### src/rtl/id_exe_stage_reg_pkg.sv
// id_exe_stage_reg_pkg: shared types and encodings for the ID/EXE stage register
package id_exe_stage_reg_pkg;
  localparam int REG_W = 4;
  localparam int CMD_W = 4;
  localparam logic [1:0] FWD_RF  = 2'b00;
  localparam logic [1:0] FWD_MEM = 2'b01;
  localparam logic [1:0] FWD_WB  = 2'b10;
  typedef struct packed {
    logic             wb_en;
    logic             mem_read;
    logic             mem_write;
    logic             b;
    logic             s;
    logic             imm;
    logic [CMD_W-1:0] exe_cmd;
  } ctrl_t;
endpackage

### src/rtl/id_exe_stage_reg_fwd_select.sv
// fwd_select: forwarding select for one source operand; the nearer producer wins
module fwd_select
  import id_exe_stage_reg_pkg::*;
#(
  parameter int W = REG_W
) (
  input  logic [W-1:0] src,
  input  logic         valid,
  input  logic         forward_en,
  input  logic [W-1:0] exe_dest,
  input  logic         exe_wb_en,
  input  logic [W-1:0] mem_dest,
  input  logic         mem_wb_en,
  output logic [1:0]   sel
);
  always_comb
    sel = !(forward_en && valid)           ? FWD_RF  :
          (exe_wb_en && src == exe_dest)   ? FWD_MEM :
          (mem_wb_en && src == mem_dest)   ? FWD_WB  : FWD_RF;
endmodule

### src/rtl/id_exe_stage_reg.sv
// id_exe_stage_reg: ID/EXE pipeline register with bubble insertion, freeze and forwarding selects
module id_exe_stage_reg #(
  parameter int DATA_W = 32,
  parameter int REG_W  = 4,
  parameter int CNT_W  = 16
) (
  input  logic              clk,
  input  logic              rst_n,
  input  logic              freeze,
  input  logic              flush,
  input  logic              hazard,
  input  logic              forward_en,
  input  logic              id_wb_en,
  input  logic              id_mem_read,
  input  logic              id_mem_write,
  input  logic              id_b,
  input  logic              id_s,
  input  logic              id_imm,
  input  logic [3:0]        id_exe_cmd,
  input  logic [DATA_W-1:0] id_pc,
  input  logic [DATA_W-1:0] id_val_rn,
  input  logic [DATA_W-1:0] id_val_rm,
  input  logic [11:0]       id_shift_operand,
  input  logic [23:0]       id_signed_imm_24,
  input  logic [REG_W-1:0]  id_dest,
  input  logic [REG_W-1:0]  id_src1,
  input  logic [REG_W-1:0]  id_src2,
  input  logic              id_two_src,
  input  logic [3:0]        id_status,
  input  logic [REG_W-1:0]  mem_dest,
  input  logic              mem_wb_en,
  input  logic              cnt_clr,
  output logic              exe_wb_en,
  output logic              exe_mem_read,
  output logic              exe_mem_write,
  output logic              exe_b,
  output logic              exe_s,
  output logic              exe_imm,
  output logic [3:0]        exe_exe_cmd,
  output logic [DATA_W-1:0] exe_pc,
  output logic [DATA_W-1:0] exe_val_rn,
  output logic [DATA_W-1:0] exe_val_rm,
  output logic [11:0]       exe_shift_operand,
  output logic [23:0]       exe_signed_imm_24,
  output logic [REG_W-1:0]  exe_dest,
  output logic [3:0]        exe_status,
  output logic [1:0]        exe_sel_src1,
  output logic [1:0]        exe_sel_src2,
  output logic [CNT_W-1:0]  bubble_cnt
);
  import id_exe_stage_reg_pkg::*;
  ctrl_t      ctrl_q;
  ctrl_t      ctrl_d;
  logic [1:0] sel1_d;
  logic [1:0] sel2_d;
  logic       bubble;
  assign ctrl_d = '{wb_en: id_wb_en, mem_read: id_mem_read, mem_write: id_mem_write,
                    b: id_b, s: id_s, imm: id_imm, exe_cmd: id_exe_cmd};
  assign {exe_wb_en, exe_mem_read, exe_mem_write, exe_b, exe_s, exe_imm, exe_exe_cmd} = ctrl_q;
  assign bubble = flush || hazard;
  // Selects compare against the current stage outputs, i.e. the producer heading to MEM
  fwd_select #(.W(REG_W)) u_fwd1 (
    .src(id_src1), .valid(1'b1), .forward_en(forward_en),
    .exe_dest(exe_dest), .exe_wb_en(exe_wb_en),
    .mem_dest(mem_dest), .mem_wb_en(mem_wb_en), .sel(sel1_d)
  );
  fwd_select #(.W(REG_W)) u_fwd2 (
    .src(id_src2), .valid(id_two_src), .forward_en(forward_en),
    .exe_dest(exe_dest), .exe_wb_en(exe_wb_en),
    .mem_dest(mem_dest), .mem_wb_en(mem_wb_en), .sel(sel2_d)
  );
  always_ff @(posedge clk or negedge rst_n) begin
    if (!rst_n) begin
      ctrl_q            <= '0;
      exe_pc            <= '0;
      exe_val_rn        <= '0;
      exe_val_rm        <= '0;
      exe_shift_operand <= '0;
      exe_signed_imm_24 <= '0;
      exe_dest          <= '0;
      exe_status        <= '0;
      exe_sel_src1      <= FWD_RF;
      exe_sel_src2      <= FWD_RF;
      bubble_cnt        <= '0;
    end else if (!freeze) begin
      ctrl_q            <= bubble ? '0 : ctrl_d;
      exe_pc            <= bubble ? '0 : id_pc;
      exe_val_rn        <= bubble ? '0 : id_val_rn;
      exe_val_rm        <= bubble ? '0 : id_val_rm;
      exe_shift_operand <= bubble ? '0 : id_shift_operand;
      exe_signed_imm_24 <= bubble ? '0 : id_signed_imm_24;
      exe_dest          <= bubble ? '0 : id_dest;
      exe_status        <= bubble ? '0 : id_status;
      exe_sel_src1      <= bubble ? FWD_RF : sel1_d;
      exe_sel_src2      <= bubble ? FWD_RF : sel2_d;
      bubble_cnt        <= cnt_clr ? CNT_W'(bubble) :
                           (bubble && !(&bubble_cnt)) ? bubble_cnt + CNT_W'(1) : bubble_cnt;
    end
  end
endmodule

### config.mk
export PLATFORM = ihp-sg13g2
export DESIGN_NAME = id_exe_stage_reg
export DESIGN_NICKNAME = d
export VERILOG_FILES = /design/src/rtl/id_exe_stage_reg_pkg.sv /design/src/rtl/id_exe_stage_reg_fwd_select.sv /design/src/rtl/id_exe_stage_reg.sv
export SDC_FILE = /design/constraint.sdc
export NUM_CORES = 1
export LEC_CHECK = 0
export ABC_AREA = 1
export BUFFER_PORTS_ARGS = -buffer_cell sg13g2_buf_2
export CAP_MARGIN = 20
export CORE_ASPECT_RATIO = 0.5
export CORE_UTILIZATION = 49
export CTS_CLUSTER_DIAMETER = 200
export CTS_CLUSTER_SIZE = 7
export DETAILED_ROUTE_END_ITERATION = 16
export PLACE_DENSITY = 0.82
export SYNTH_ARGS = -nofsm -noshare
export SYNTH_HDL_FRONTEND = slang
export SYNTH_SLANG_ARGS = --single-unit
### constraint.sdc
create_clock -name clk -period 1.8 [get_ports clk]
set_input_delay 0.18 -clock clk [delete_from_list [all_inputs] [get_ports clk]]
set_output_delay 0.18 -clock clk [all_outputs]
set_load 0.03 [all_outputs]
# [Yosys cells after proc, flatten, opt, wreduce, memory -nomap -nowiden]
# Cells that the tools add are included.
[totals] ff_bits=170 latch_bits=0 ram_bits=0 rom_bits=0 in_bits=171 mem_count=0
[classes] n_addsub=1 multipliers=0 n_div=0 n_lt_le_gt_ge=0 n_eq_ne=4 shift=0 muxes=18 bitwise=1 n_reduce_logical=11
[ops] operator="2-to-1 mux 32 bit" count=3
[ops] operator="2-to-1 mux 16 bit" count=2
[ops] operator="2-to-1 mux 24 bit" count=1
[ops] operator="adder 16 x 1 -> 16 bit (second input constant)" count=1
[ops] operator="equality test 4 bit" count=4
[ops] operator="2-to-1 mux 2 bit" count=8
[ops] operator="AND reduction 16 bit" count=1
[ops] operator="2-to-1 mux 12 bit" count=1
[ops] operator="2-to-1 mux 10 bit" count=1
[ops] operator="2-to-1 mux 4 bit" count=2
[ops] operator="logical AND 1 bit" count=6
[ops] operator="AND reduction 2 bit" count=1
[ops] operator="nonzero test 2 bit" count=1
[ops] operator="logical NOT 1 bit" count=1
[ops] operator="logical OR 1 bit" count=1
[ops] operator="NOT 1 bit" count=1

# [Depth between registers and ports, before layout]
# Gate-level depths: netlist of run 1.
[depth] word_depth=6 mapped_depth=13

# [Hierarchy]
# From an unflattened synthesis of run 1, not the netlist that was laid out.
[hier_totals] hier_cells=857 hier_area_um2=13869.3
[by_module_without_submodules] module="id_exe_stage_reg" instances=1 cells_per_inst=807 area_per_inst_um2=13361.2 seq_area_each_um2=8328.1
[by_module_without_submodules] module="fwd_select" instances=2 cells_per_inst=25 area_per_inst_um2=254.0 seq_area_each_um2=0.0

# [Worst setup path before layout of run 1]
# OpenSTA, ideal clock, no wires.
[synth_path] path_kind="register to register" from="register bubble_cnt[0]" to="register bubble_cnt[10]" setup_time_ns=0.118 arrival_ns=1.637 t_required_ns=1.682 setup_slack_ns=0.045 stages_incl_launch_ff=14 path_buffers=1 period_less_slack_ns=1.755 path_cell_list="dfrbpq_1 nand2_2 nor3_2 nand4_1 nor3_2 nand4_1 nor3_2 nand3_1 nand2_1 nand2_2 nand2_2 buf_8 nand2_2 nand2_1"
[synth_via] elab_chain_len=5 elab_cells_between_ends=8 cone_classes="1 x add/sub; 2 x mux; 5 x reduce/logical"
[synth_rtl] item="from (decl)" line="id_exe_stage_reg.sv:49" text="output logic [CNT_W-1:0] bubble_cnt"
[synth_rtl] item="from (signal assigned)" line="id_exe_stage_reg.sv:96" text="bubble_cnt <= cnt_clr ? CNT_W'(bubble) :"
[synth_rtl] item="parallel branches: the longest is 5 deep, another holds adder 16 x 1 -> 16 bit"
# Several ways; the timed one is not identified. The select of a mux whose other input is x is not followed.
# A chain may end at the register's enable or synchronous reset.

# [Final worst setup path of run 1]
[layout_path] from="register bubble_cnt[0]" to="register bubble_cnt[3]"
# Same word-level chain as after synthesis.

==> results.md, run 1 <==
Run status:
- The run finished, with violations left.
- The final reports fail on fanout limit.

Final layout:
- The number of antenna diodes in the final layout is 0.
- After routing the design area is 0.0214 mm².
- In the final layout, flip-flops and latches occupy 0.00833 mm².
- Relative to the synthesized area, the layout overhead comes to 55.8%.
- The final-layout fill cell count is 996.
- In the final layout, the share of cells above drive strength 1 is 29.0%.
- Summing all multi-input logic gate instances after layout gives 0.00402 mm².
- The count of nets after finishing is 1634.
- The core occupancy in the finished layout is 79.8%.

Pwr:
- The switching part of the total is 19.0%.
- Internal power comes to 8.50 mW.
- The total net switching power is 2.00 mW.
- The fraction of power consumed by the clock network is 37.6%.
- The worst vdd rail ir drop is 7.75 mV.
- The total leakage power is 550 nW.
- The design draws 10.5 mW.
- The sequential power share is 51.8%.
- In this run, the combinational gates consume 10.6% of the power.
- The power density over the cells is 491 mW/mm².

Worst hold path:
- In this run the worst hold path is classified as primary input to register.
- The instance count along the most critical hold path is 3.
- The end of the worst hold path is exe_imm.
- In this run the most critical hold path is launched from id_imm.

Worst setup path:
- The worst register-to-register path has a depth of 20.
- The slowest stage of the critical path is the sg13g2_dfrbpq_1 cell.
- The number of buffer and inverter stages on the critical path is 14.
- STA classifies the critical path endpoint as a register.
- The category of the worst setup path launch point is a register.
- The critical path's top delay family is buffers and inverters.
- STA puts the critical path data arrival time at 1.97 ns.
- The setup slack of the most critical reg-to-reg path is 0.07 ns.
- Along the worst path, the maximum fanout reaches 2.
- The reg-to-reg endpoint is bubble_cnt[3].
- The worst setup path is of the register to register kind.
- Data on the critical path is required at its endpoint by 2.04 ns.
- The critical path goes through nand2_2 > buf_1 > buf_1 > buf_1 > buf_1 > buf_1 > buf_1 > buf_1 > buf_1 > buf_1 > buf_1 > buf_1 > buf_1 > buf_1 > buf_1 > nor2_1 > nor2_1 > nor3_1 > nand3_1 > nand2_1.
- The delay contributed by the slowest stage of the critical path is 0.19 ns.
- The startpoint of the worst-slack reg-to-reg timing path is bubble_cnt[0].
- The library cell appearing most often on the critical path is sg13g2_buf_1.

Clock tree:
- The clock input transition at the sequential cells of the worst setup and hold paths is 0.03 ns.
- For this design, the sink count on the clock tree is 170.
- The H-tree was split into 5 levels.
- The root buffer cell is sg13g2_buf_8.
- The latest clock arrival within the worst-skew pair is 0.36 ns.
- Buffers inserted during clock tree synthesis total 49.
- The longest clock path from root to sink contains 3 buffers.
- TritonCTS built the clock tree.

Synth:
- The synthesized design contains 170 register bits.
- The biggest area consumer among synthesized cells is sg13g2_dfrbpq_1.
- The sequential-to-total area share from yosys stat is 60.7%.
- The proportion of netlist area held by the largest area contributor is 60.7%.
- The count of distinct cell types in the synthesized netlist is 20.
- For this run, the number of Yosys warnings is 1.
- Sorting the synthesized cells by area gives the leading types as sg13g2_dfrbpq_1 (61%), sg13g2_nand3_1 (11%), sg13g2_o21ai_1 (10%).
- The synthesized net count is 1010.
- The most numerous cell in the Yosys netlist is sg13g2_inv_1.
- In this run the mean area of a mapped cell was 16.3 µm².
- The flip-flop cell with the highest count after synthesis is sg13g2_dfrbpq_1.
- Counting instances in the post-synthesis netlist gives the leading cell types as sg13g2_inv_1 (173), sg13g2_nand3_1 (172), sg13g2_dfrbpq_1 (170).
- The area of the mapped netlist is 0.0137 mm².
- Synthesis produced a netlist whose cell count is 839.

Timing:
- At the pin with the least slew margin, the transition time is 0.247 ns.
- The max-slew headroom at the worst pin is 90.2%.
- On the final layout, the worst clock skew is 0.00722 ns.
- The final max-slew violation count is 0.
- Setup violations remaining at the end of the flow were counted as 0.
- Hold timing on the final database bottoms out at a slack of 0.00971 ns.
- The number of hold violations in the final report is 0.
- For this run, the top clock speed supported by timing is 579 MHz.
- The final critical-path share of the clock period is 96.0%.
- The number of max-fanout violations in the final report is 1.
- For the final routed database, the setup TNS stands at 0 ns.
- The final period demand of the worst path is 1.73 ns.

Routing:
- In the routed design, unresolved DRC markers number 0.
- The length of the first detailed-routing pass in iterations is 5.
- The number of vias in the routed layout is 8793.
- The detailed-route wire length is 43700 µm.
- The detailed router's first-iteration violation count is 841.
- After detailed routing, the number of vias per cell comes to 5.98.
- The average detailed-routed wire length per instance is 29.7 µm.
- The post-detailed-route count of antenna-violating nets is 0.

Global route:
- Summed over all layers, the global routing overflow is 0.
- Global routing used 13.3% of the available tracks.
- The first global-routing pass estimated 63200 µm of wire.
- The largest net degree at the start of global routing is 17.
- The initial antenna violation count was 0.
- The number of global-route vias before repair came to 8282.

Floorplan:
- Once the floorplan was initialized, standard cells occupied 51.2% of the core.
- The placement row count is 30.
- The die covers 0.0416 mm².
- 341 I/O pins were placed.
- Measured along the y axis, the die boundary spans 153 µm.
- The flow inserted 0 tap cells.
- The core outline area is 0.0268 mm².
- The die width is 272 µm.

Placed design:
- Port buffering added 340 buffers.
- The congestion estimate from routability-driven global placement came to 0.509.
- The placed instances occupy a cell area of 0.0173 mm².
- The detailed-placement wirelength estimate is 29500 µm.

Job:
- Across the run, the number of max-cap violations was 0.
==> metal layers <==
metal | routed length, µm | track usage, % | vias to the layer above
Metal1 | - | - | 4113
Metal5 | 5 | 0 | -
Metal3 | 13400 | 14.8 | 530
Metal2 | 25500 | 38.5 | 4148
Metal4 | 4800 | 2.57 | 2
==> registers in the layout (all words and copies together), names as in the netlist <==
register	count
exe_imm	1
exe_val_rm	32
exe_dest	4
exe_exe_cmd	4
exe_val_rn	32
exe_wb_en	1
exe_s	1
exe_b	1
exe_shift_operand	12
bubble_cnt	16
exe_pc	32
exe_sel_src2	2
exe_mem_read	1
exe_status	4
exe_sel_src1	2
exe_mem_write	1
exe_signed_imm_24	24
==> through the flow <==
step	cells	setup WS, ns
floorplan	839	0.0447
global placement	1250	0.0918
detailed placement	1250	0.00300
CTS	1445	0.0172
global route	1471	-0.0582
finish	1471	0.0718
==> placed cells by master, fill, tap and decap left out <==
master	instances
sg13g2_buf_2	354
sg13g2_inv_1	183
sg13g2_nand3_1	172
sg13g2_dfrbpq_1	168
sg13g2_o21ai_1	155
sg13g2_dlygate4sd3_1	139
sg13g2_buf_1	135
sg13g2_buf_8	35
sg13g2_nand2_1	30
sg13g2_nor2_1	24
sg13g2_nor3_1	16
sg13g2_nand2_2	16
sg13g2_buf_16	16
sg13g2_xnor2_1	6
sg13g2_xor2_1	4
sg13g2_nor3_2	3
sg13g2_nand4_1	3
sg13g2_nor4_1	3
sg13g2_a221oi_1	2
sg13g2_nor2b_1	2
sg13g2_a21o_1	2
sg13g2_dfrbpq_2	2
sg13g2_nand2b_1	1
==> power by group through the flow <==
stage               Combinational (mW)  Clock, mW  Sequential [mW]
finish                            1.11       3.95             5.44
global route                      1.18       4.15             5.45
CTS                               1.05       3.96             5.43
detailed placement               0.861          0             5.47
global placement                 0.843          0             5.47
floorplan                        0.225          0             5.65
==> cells by family (layout without fill, tap and decap cells) <==
group,after synthesis,in the layout,synth area share (%)
buffers and inverters,230,862,10.0
AOI/OAI and AO/OA,159,159,10.7
DFF,170,170,60.7
xor gates and xnor gates,10,10,1.06
and+or+nand+nor,270,270,17.5
==> worst register-to-register path: cells and delay by family, from the launching register on <==
| kind | cells | stage delay (ns) |
|---|---|---|
| flops | 1 | 0.19 |
| buf+inv | 14 | 0.96 |
| simple gates | 6 | 0.47 |
==> layout make-up <==
class / instances / share of cell area, %
inverter: 173 / 4.41
sequential: 170 / 39.0
clock buffer: 49 / 7.04
timing repair buffer: 630 / 30.5
multi-input combinational: 439 / 18.8
clock inverter: 10 / 0.255
==> how the worst max path moves through the flow <==
stage                  start             end  slack (ns)  depth (start not counted)
6_report       bubble_cnt[0]   bubble_cnt[3]        0.07                         20
5_1_grt        bubble_cnt[1]   bubble_cnt[2]       -0.06                         20
4_1_cts        bubble_cnt[1]  bubble_cnt[13]        0.02                         13
3_5_place_dp   bubble_cnt[1]  bubble_cnt[13]       0.003                         13
3_3_place_gp   bubble_cnt[1]  bubble_cnt[14]        0.09                         13
2_1_floorplan  bubble_cnt[0]  bubble_cnt[10]        0.04                         13
==> timing repair <==
item | 4_1_cts | 5_1_grt
resized for setup | 0 | 7
hold endpoints to repair | 134 | 5
hold buffers | 134 | 5
pin swaps | 1 | 4
setup buffers | 2 | 21
endpoints found under the setup margin | 4 | 15
No activity file was read; power rests on OpenSTA's default activity.
==> inputs of run 2 (changes only) <==
==> constraint.sdc (replaced) <==
create_clock -name clk -period 1.8 [get_ports clk]
set_input_delay 0.09 -clock clk [delete_from_list [all_inputs] [get_ports clk]]
set_output_delay 0.09 -clock clk [all_outputs]
set_load 0.03 [all_outputs]
==> results.md, run 2 (same netlist as run 1, synthesis figures left out) <==
Run status:
- The run finished, with violations left.
- The final reports fail on fanout limit.

Routing:
- The Metal3 wire length is 13100 µm (-2.4%).
- In this run the top signal layer used is Metal5.
- The post-detailed-route count of antenna-violating nets is 0 (unchanged).
- The number of vias in the routed layout was 8945 (+1.7%).
- The DRC violation count after routing is 0 (unchanged).
- The mean number of vias per cell is 6.00 (+0.43%).
- The length of the first detailed-routing pass in iterations is 5 (unchanged).
- The wire length on Metal4 is 5250 µm (+9.6%).
- The average detailed-routed wire length per instance is 29.3 µm (-1.5%).
- The detailed router's first-iteration violation count came to 966 (+15%).
- The detailed-route wire length is 43600 µm (-0.20%).
- The Metal2 wire length is 25300 µm (-0.92%).

Placed design:
- The detailed-placement wirelength estimate was 29300 µm (-0.87%).
- The weighted congestion at the end of routability-driven global placement is 0.512 (+0.73%).
- The port buffer count is 340 (unchanged).
- The worst setup slack after placement is -0.0430 ns (-0.0460 ns).

Global route:
- The overall track demand over capacity in global routing was 13.4% (+0.16 points).
- The initial antenna violation count is 0 (unchanged).
- The remaining global-route overflow is 0 (unchanged).
- The wire length of the first global-routing pass came to 64400 µm (+1.8%).
- The largest net degree at the start of global routing is 17 (unchanged).
- The number of global-route vias before repair is 8580 (+3.6%).

Timing:
- The sum of negative setup slack came to 0 ns (unchanged).
- The highest attainable clock frequency is 580 MHz (+0.26%).
- The number of endpoints failing setup at the final stage is 0 (unchanged).
- The final critical-path share of the clock period is 95.8% (-0.24 points).
- The final period demand of the worst path is 1.72 ns (-0.00440 ns).
- The number of max-fanout violations in the final report is 1 (unchanged).
- The worst hold margin is 0.0245 ns (+0.0148 ns).
- The max-slew headroom at the worst pin is 90.5% (+0.36 points).
- The pin slew with the least headroom to its limit came to 0.238 ns (-0.00908 ns).
- The final max-slew violation count is 0 (unchanged).
- The number of hold violations in the final report is 0 (unchanged).
- The post-route clock skew is 0.00528 ns (-0.00194 ns).
- The final worst-path setup slack is 0.0762 ns (+0.00440 ns).

Worst setup path:
- The critical path is of the register to register type.
- The category of the worst setup path launch point is a register.
- The required time reported for the critical path endpoint is 2.04 ns (about the same).
- The kind of end point of the critical path is a register.
- The arrival time at the worst endpoint is 1.96 ns (about the same).
- The maximum fanout count along the critical path came to 6 (+4).

Pwr:
- The worst vdd rail ir drop came to 5.23 mV (-33%).
- The power density over the cells is 485 mW/mm² (-1.3%).
- The total leakage power came to 536 nW (-2.5%).
- The total design power is 10.5 mW (about the same).

Floorplan:
- The initial standard-cell utilization of the core is 51.2% (unchanged).
- The placement row count came to 30 (unchanged).
- The height of the die is 153 µm (unchanged).
- The core outline area is 0.0268 mm² (unchanged).
- The tap cell count is 0 (unchanged).
- The die width is 272 µm (unchanged).
- The area of the die is 0.0416 mm² (unchanged).
- The number of top-level design ports is 341 (unchanged).

Final layout:
- The library cell used most frequently in the layout, excluding fill and tap cells, is sg13g2_buf_2.
- The largest registers in the layout are exe_pc x32, exe_val_rm x32, exe_val_rn x32.
- The core occupancy in the finished layout is 80.8% (+1.1 points).
- In the layout the commonest cells are sg13g2_buf_2 (348), sg13g2_inv_1 (181), sg13g2_nand3_1 (172).
- The share of layout cells above drive strength 1 was 28.5% (-0.50 points).
- The final-layout fill cell count is 975 (-2.1%).
- The synthesis-to-finish area growth is 57.9%.
- The area occupied by multi-input gates is 0.00403 mm² (+0.18%).
- The register area came to 0.00833 mm² (unchanged).
- The antenna diode count is 0 (unchanged).
- The count of nets after finishing is 1653 (+1.2%).

Worst hold path:
- The worst hold path belongs to the class primary input to register.

Clock tree:
- The number of levels the H-tree was split into was 5 (unchanged).
- TritonCTS built the clock tree.
- The number of buffers on the longest clock path is 3 (unchanged).
- The latest clock arrival within the worst-skew pair is 0.36 ns (about the same).
- The clock input transition at the sequential cells of the worst setup and hold paths is 0.03 ns (about the same).
- The clock net sink count came to 170 (unchanged).
- CTS placed an instance of sg13g2_buf_8 at the clock tree root.
- The number of buffers created by CTS is 49 (unchanged).

Job:
- The number of violations of the max-capacitance limit is 0 (unchanged).
[run 2: timing repair]
action / CTS / global route
setup buffers: 12 / 13
gates resized for setup: 0 / 9
setup endpoints to repair: 9 / 16
pin swaps: 1 / 7
hold buffers: 154 / 0
endpoints found under the hold margin: 155 / 0
[run 2: final timing paths]
| path | startpoint | to | slack, ns | cells past startpoint |
|---|---|---|---|---|
| max in group asynchronous | rst_n | exe_val_rn[0] | 0.84 | 6 |
| worst max-delay path | bubble_cnt[1] | bubble_cnt[7] | 0.08 | 14 |
| worst min-delay path | id_two_src | exe_sel_src2[0] | 0.02 | 4 |
| worst max register to register | bubble_cnt[1] | bubble_cnt[7] | 0.08 | 14 |
| min in group asynchronous | rst_n | exe_signed_imm_24[12] | 0.31 | 2 |
| worst min register to register | exe_val_rn[30] | exe_val_rn[30] | 0.29 | 2 |
[run 2: cell type report]
type                       count  share of cell area [%]
multi-input combinational    439                    18.6
inverter                     173                    4.37
clock inverter                10                   0.251
timing repair buffer         649                    31.3
sequential                   170                    38.5
clock buffer                  49                    6.95
[run 2: per-stage QoR]
step | cell area, µm² | instances
global placement | 17400 | 1253
global route | 21600 | 1490
CTS | 21500 | 1478
detailed placement | 17400 | 1253
floorplan | 13700 | 839
finish | 21600 | 1490
[run 2: worst max-delay path, cell delays in order (launching register included)]
cell and delay (ns):
sg13g2_dfrbpq_2 0.21, sg13g2_nand2_2 0.07, sg13g2_nor3_2 0.12, sg13g2_nand4_1 0.13, sg13g2_buf_1 0.11, sg13g2_nor3_2 0.09
sg13g2_nand4_1 0.15, sg13g2_nor3_2 0.13, sg13g2_nand3_1 0.13, sg13g2_nand2_1 0.07, sg13g2_nand2_2 0.10, sg13g2_nand2_2 0.10
sg13g2_buf_1 0.12, sg13g2_nand2_2 0.05, sg13g2_nand2_1 0.04
[run 2: power by group]
part / internal, mW / switching [mW]
registers: 5.36 / 0.0788
logic: 0.500 / 0.618
clock network: 2.65 / 1.29
[run 2: layer usage]
metal / track usage, % / vias to the layer above
Metal5: 0 / -
Metal4: 3.50 / 6
Metal3: 14.5 / 575
Metal2: 38.7 / 4201
Metal1: - / 4163
==> inputs of run 3 (changes only) <==
==> constraint.sdc (replaced) <==
create_clock -name clk -period 1.75 [get_ports clk]
set_input_delay 0.0875 -clock clk [delete_from_list [all_inputs] [get_ports clk]]
set_output_delay 0.0875 -clock clk [all_outputs]
set_load 0.03 [all_outputs]
==> results.md, run 3 (same netlist as run 1, synthesis figures left out) <==
Final layout:
- The count of nets after finishing came to 1639 (-0.85%).
- In the layout the commonest cells are sg13g2_buf_2 (349), sg13g2_inv_1 (183), sg13g2_nand3_1 (172).
- The largest registers in the layout are exe_pc x32, exe_val_rm x32, exe_val_rn x32.
- The number of standard cells in the layout, taps in and fillers out is 1476 (-0.94%).
- The antenna diode count is 0 (unchanged).
- The leading cell type in the layout, fill and taps excluded is sg13g2_buf_2.
- The synthesis-to-finish area growth is 57.6%.
- The share of layout cells above drive strength 1 came to 29.1% (+0.61 points).

Clock tree:
- The number of levels the H-tree was split into is 5 (unchanged).
- The latest clock arrival within the worst-skew pair was 0.36 ns (about the same).
- The root buffer cell is sg13g2_buf_8.
- The number of buffers on the longest clock path was 3 (unchanged).
- The clock input transition at the sequential cells of the worst setup and hold paths was 0.03 ns (about the same).
- The clock net sink count is 170 (unchanged).
- The number of buffers created by CTS was 49 (unchanged).
- The clock tree from TritonCTS is built.

Worst setup path:
- The number of cells on the critical path came to 13 (-1).
- The required time reported for the critical path endpoint is 1.99 ns (-0.05 ns).
- The kind of end point of the critical path is a register.
- The slowest stage of the critical path is the sg13g2_nand4_1 cell.
- The worst setup path is launched from a register.
- The critical path goes through nand2_2 > nor3_2 > nand4_1 > nor3_2 > nand4_1 > nor3_2 > nand3_1 > nand2_1 > nand2_2 > nand2_2 > buf_8 > nand2_1 > nand2_1.
- The maximum fanout count along the critical path is 8 (+2).
- The arrival time at the worst endpoint is 2.03 ns (+0.07 ns).
- In this design, the largest share of critical-path delay is due to simple AND/OR/NAND/NOR gates.
- The delay contributed by the slowest stage of the critical path is 0.22 ns (about the same).
- The depth of the most critical reg-to-reg path is 13 (-1).
- The number of buffer and inverter stages on the critical path is 1 (-1).
- The startpoint-to-endpoint class of the critical path is register to register.

Floorplan:
- The die width is 272 µm (unchanged).
- The core outline area came to 0.0268 mm² (unchanged).
- The initial standard-cell utilization of the core was 51.2% (unchanged).
- The area of the die is 0.0416 mm² (unchanged).
- The tap cell count came to 0 (unchanged).
- The height of the die is 153 µm (unchanged).
- The number of top-level design ports is 341 (unchanged).
- The placement row count is 30 (unchanged).

Global route:
- The largest net degree at the start of global routing is 17 (unchanged).
- The wire length of the first global-routing pass is 64700 µm (+0.59%).
- The remaining global-route overflow is 0 (unchanged).
- The number of global-route vias before repair came to 8512 (-0.79%).
- The initial antenna violation count is 0 (unchanged).
- The overall track demand over capacity in global routing is 13.5% (+0.12 points).

Timing:
- The number of max-fanout violations in the final report is 1 (unchanged).
- The number of hold violations in the final report is 0 (unchanged).
- The pin slew with the least headroom to its limit was 0.240 ns (+0.00180 ns).
- The final critical-path share of the clock period is 102% (+6.4 points).
- The final max-slew violation count came to 0 (unchanged).
- The number of endpoints failing setup at the final stage is 16 (+16).
- The max-slew headroom at the worst pin came to 90.4% (about the same).
- Setup repair after global routing could not meet its margin everywhere.
- The final worst-path setup slack was -0.0383 ns (-0.114 ns).
- The worst hold margin came to 0.0290 ns (+0.00448 ns).
- The highest attainable clock frequency is 559 MHz (-3.6%).
- The post-route clock skew is 0.00448 ns (-0.000799 ns).
- The final period demand of the worst path is 1.79 ns (+0.0645 ns).
- The sum of negative setup slack came to -0.458 ns (-0.458 ns).

Worst hold path:
- The instance count along the most critical hold path came to 5 (+1).
- The tightest min-delay check is of the primary input to register type.

Routing:
- The Metal2 wire length is 25100 µm (-0.76%).
- The average detailed-routed wire length per instance is 30.1 µm (+2.8%).
- The detailed router's first-iteration violation count is 861 (-11%).
- The number of vias in the routed layout is 8901 (-0.49%).
- The DRC violation count after routing is 0 (unchanged).
- The wire length on Metal4 is 5670 µm (+7.8%).
- The detailed-route wire length is 44400 µm (+1.8%).
- The Metal3 wire length is 13700 µm (+4.5%).
- The length of the first detailed-routing pass in iterations is 5 (unchanged).
- The highest routed metal layer is Metal5.
- The mean number of vias per cell is 6.03 (+0.45%).
- The post-detailed-route count of antenna-violating nets is 0 (unchanged).

Placed design:
- The detailed-placement wirelength estimate is 29800 µm (+2.0%).
- The port buffer count is 340 (unchanged).
- The instance count after placement with tap cells included is 1248 (-0.40%).
- The weighted congestion at the end of routability-driven global placement came to 0.511 (-0.16%).

Pwr:
- The power density over the cells is 499 mW/mm² (+2.9%).
- The worst vdd rail ir drop is 9.50 mV (+82%).
- The total leakage power came to 549 nW (+2.3%).
- The total design power is 10.8 mW (+2.7%).

Run status:
- The final reports fail on fanout limit, setup timing.
- The flow ran to the end, but the final reports show violations.

Job:
- The number of violations of the max-capacitance limit came to 0 (unchanged).
## run 3: timing repair
| item | 4_1_cts | 5_1_grt |
|---|---|---|
| hold buffers | 156 | 0 |
| endpoints found under the setup margin | 16 | 16 |
| setup buffers | 1 | 12 |
| hold endpoints to repair | 159 | 0 |
| gates resized for setup | 0 | 15 |
| pin swaps | 0 | 5 |
## run 3: metrics by stage
stage / cell area [µm²] / utilization [%] / worst slack (ns)
after floorplan: 13700 / - / 0.00249
after global placement: 17300 / 64.7 / 0.0913
after detailed placement: 17300 / 64.7 / -0.0174
after CTS: 21400 / 80.1 / 0.0254
after global routing: 21600 / 80.7 / -0.234
final: 21600 / 80.7 / -0.0383
## run 3: final timing paths
check / startpoint / endpoint / slack [ns]
max: bubble_cnt[1] / bubble_cnt[1] / -0.04
min: mem_wb_en / exe_sel_src1[1] / 0.03
max reg2reg: bubble_cnt[1] / bubble_cnt[1] / -0.04
min reg2reg: exe_val_rn[5] / exe_val_rn[5] / 0.29
max in group asynchronous: rst_n / exe_signed_imm_24[0] / 0.71
min in group asynchronous: rst_n / bubble_cnt[5] / 0.34
## run 3: area by class of cell
class | instances | area [µm²]
Sequential cell | 170 | 8340
Timing Repair Buffer | 635 | 6740
Fill cell | 940 | 5170
Multi-Input combinational cell | 439 | 4030
Clock buffer | 49 | 1500
Inverter | 173 | 942
Clock inverter | 10 | 54.4
## run 3: routing by layer
layer	up-vias	GRT usage [%]
Metal5	-	0
Metal2	4182	38.8
Metal4	2	3.55
Metal3	583	14.8
Metal1	4134	-
## run 3: worst min-delay path, cell delays in order
cell            delay [ns]
sg13g2_buf_2          0.06
sg13g2_inv_1          0.03
sg13g2_nor4_1         0.04
sg13g2_nand4_1        0.08
sg13g2_o21ai_1        0.05
## run 3: where the power goes
| part | internal (mW) | switching [mW] |
|---|---|---|
| sequential | 5.51 | 0.0804 |
| combinational | 0.517 | 0.642 |
| clock | 2.73 | 1.30 |
| total | 8.76 | 2.02 |
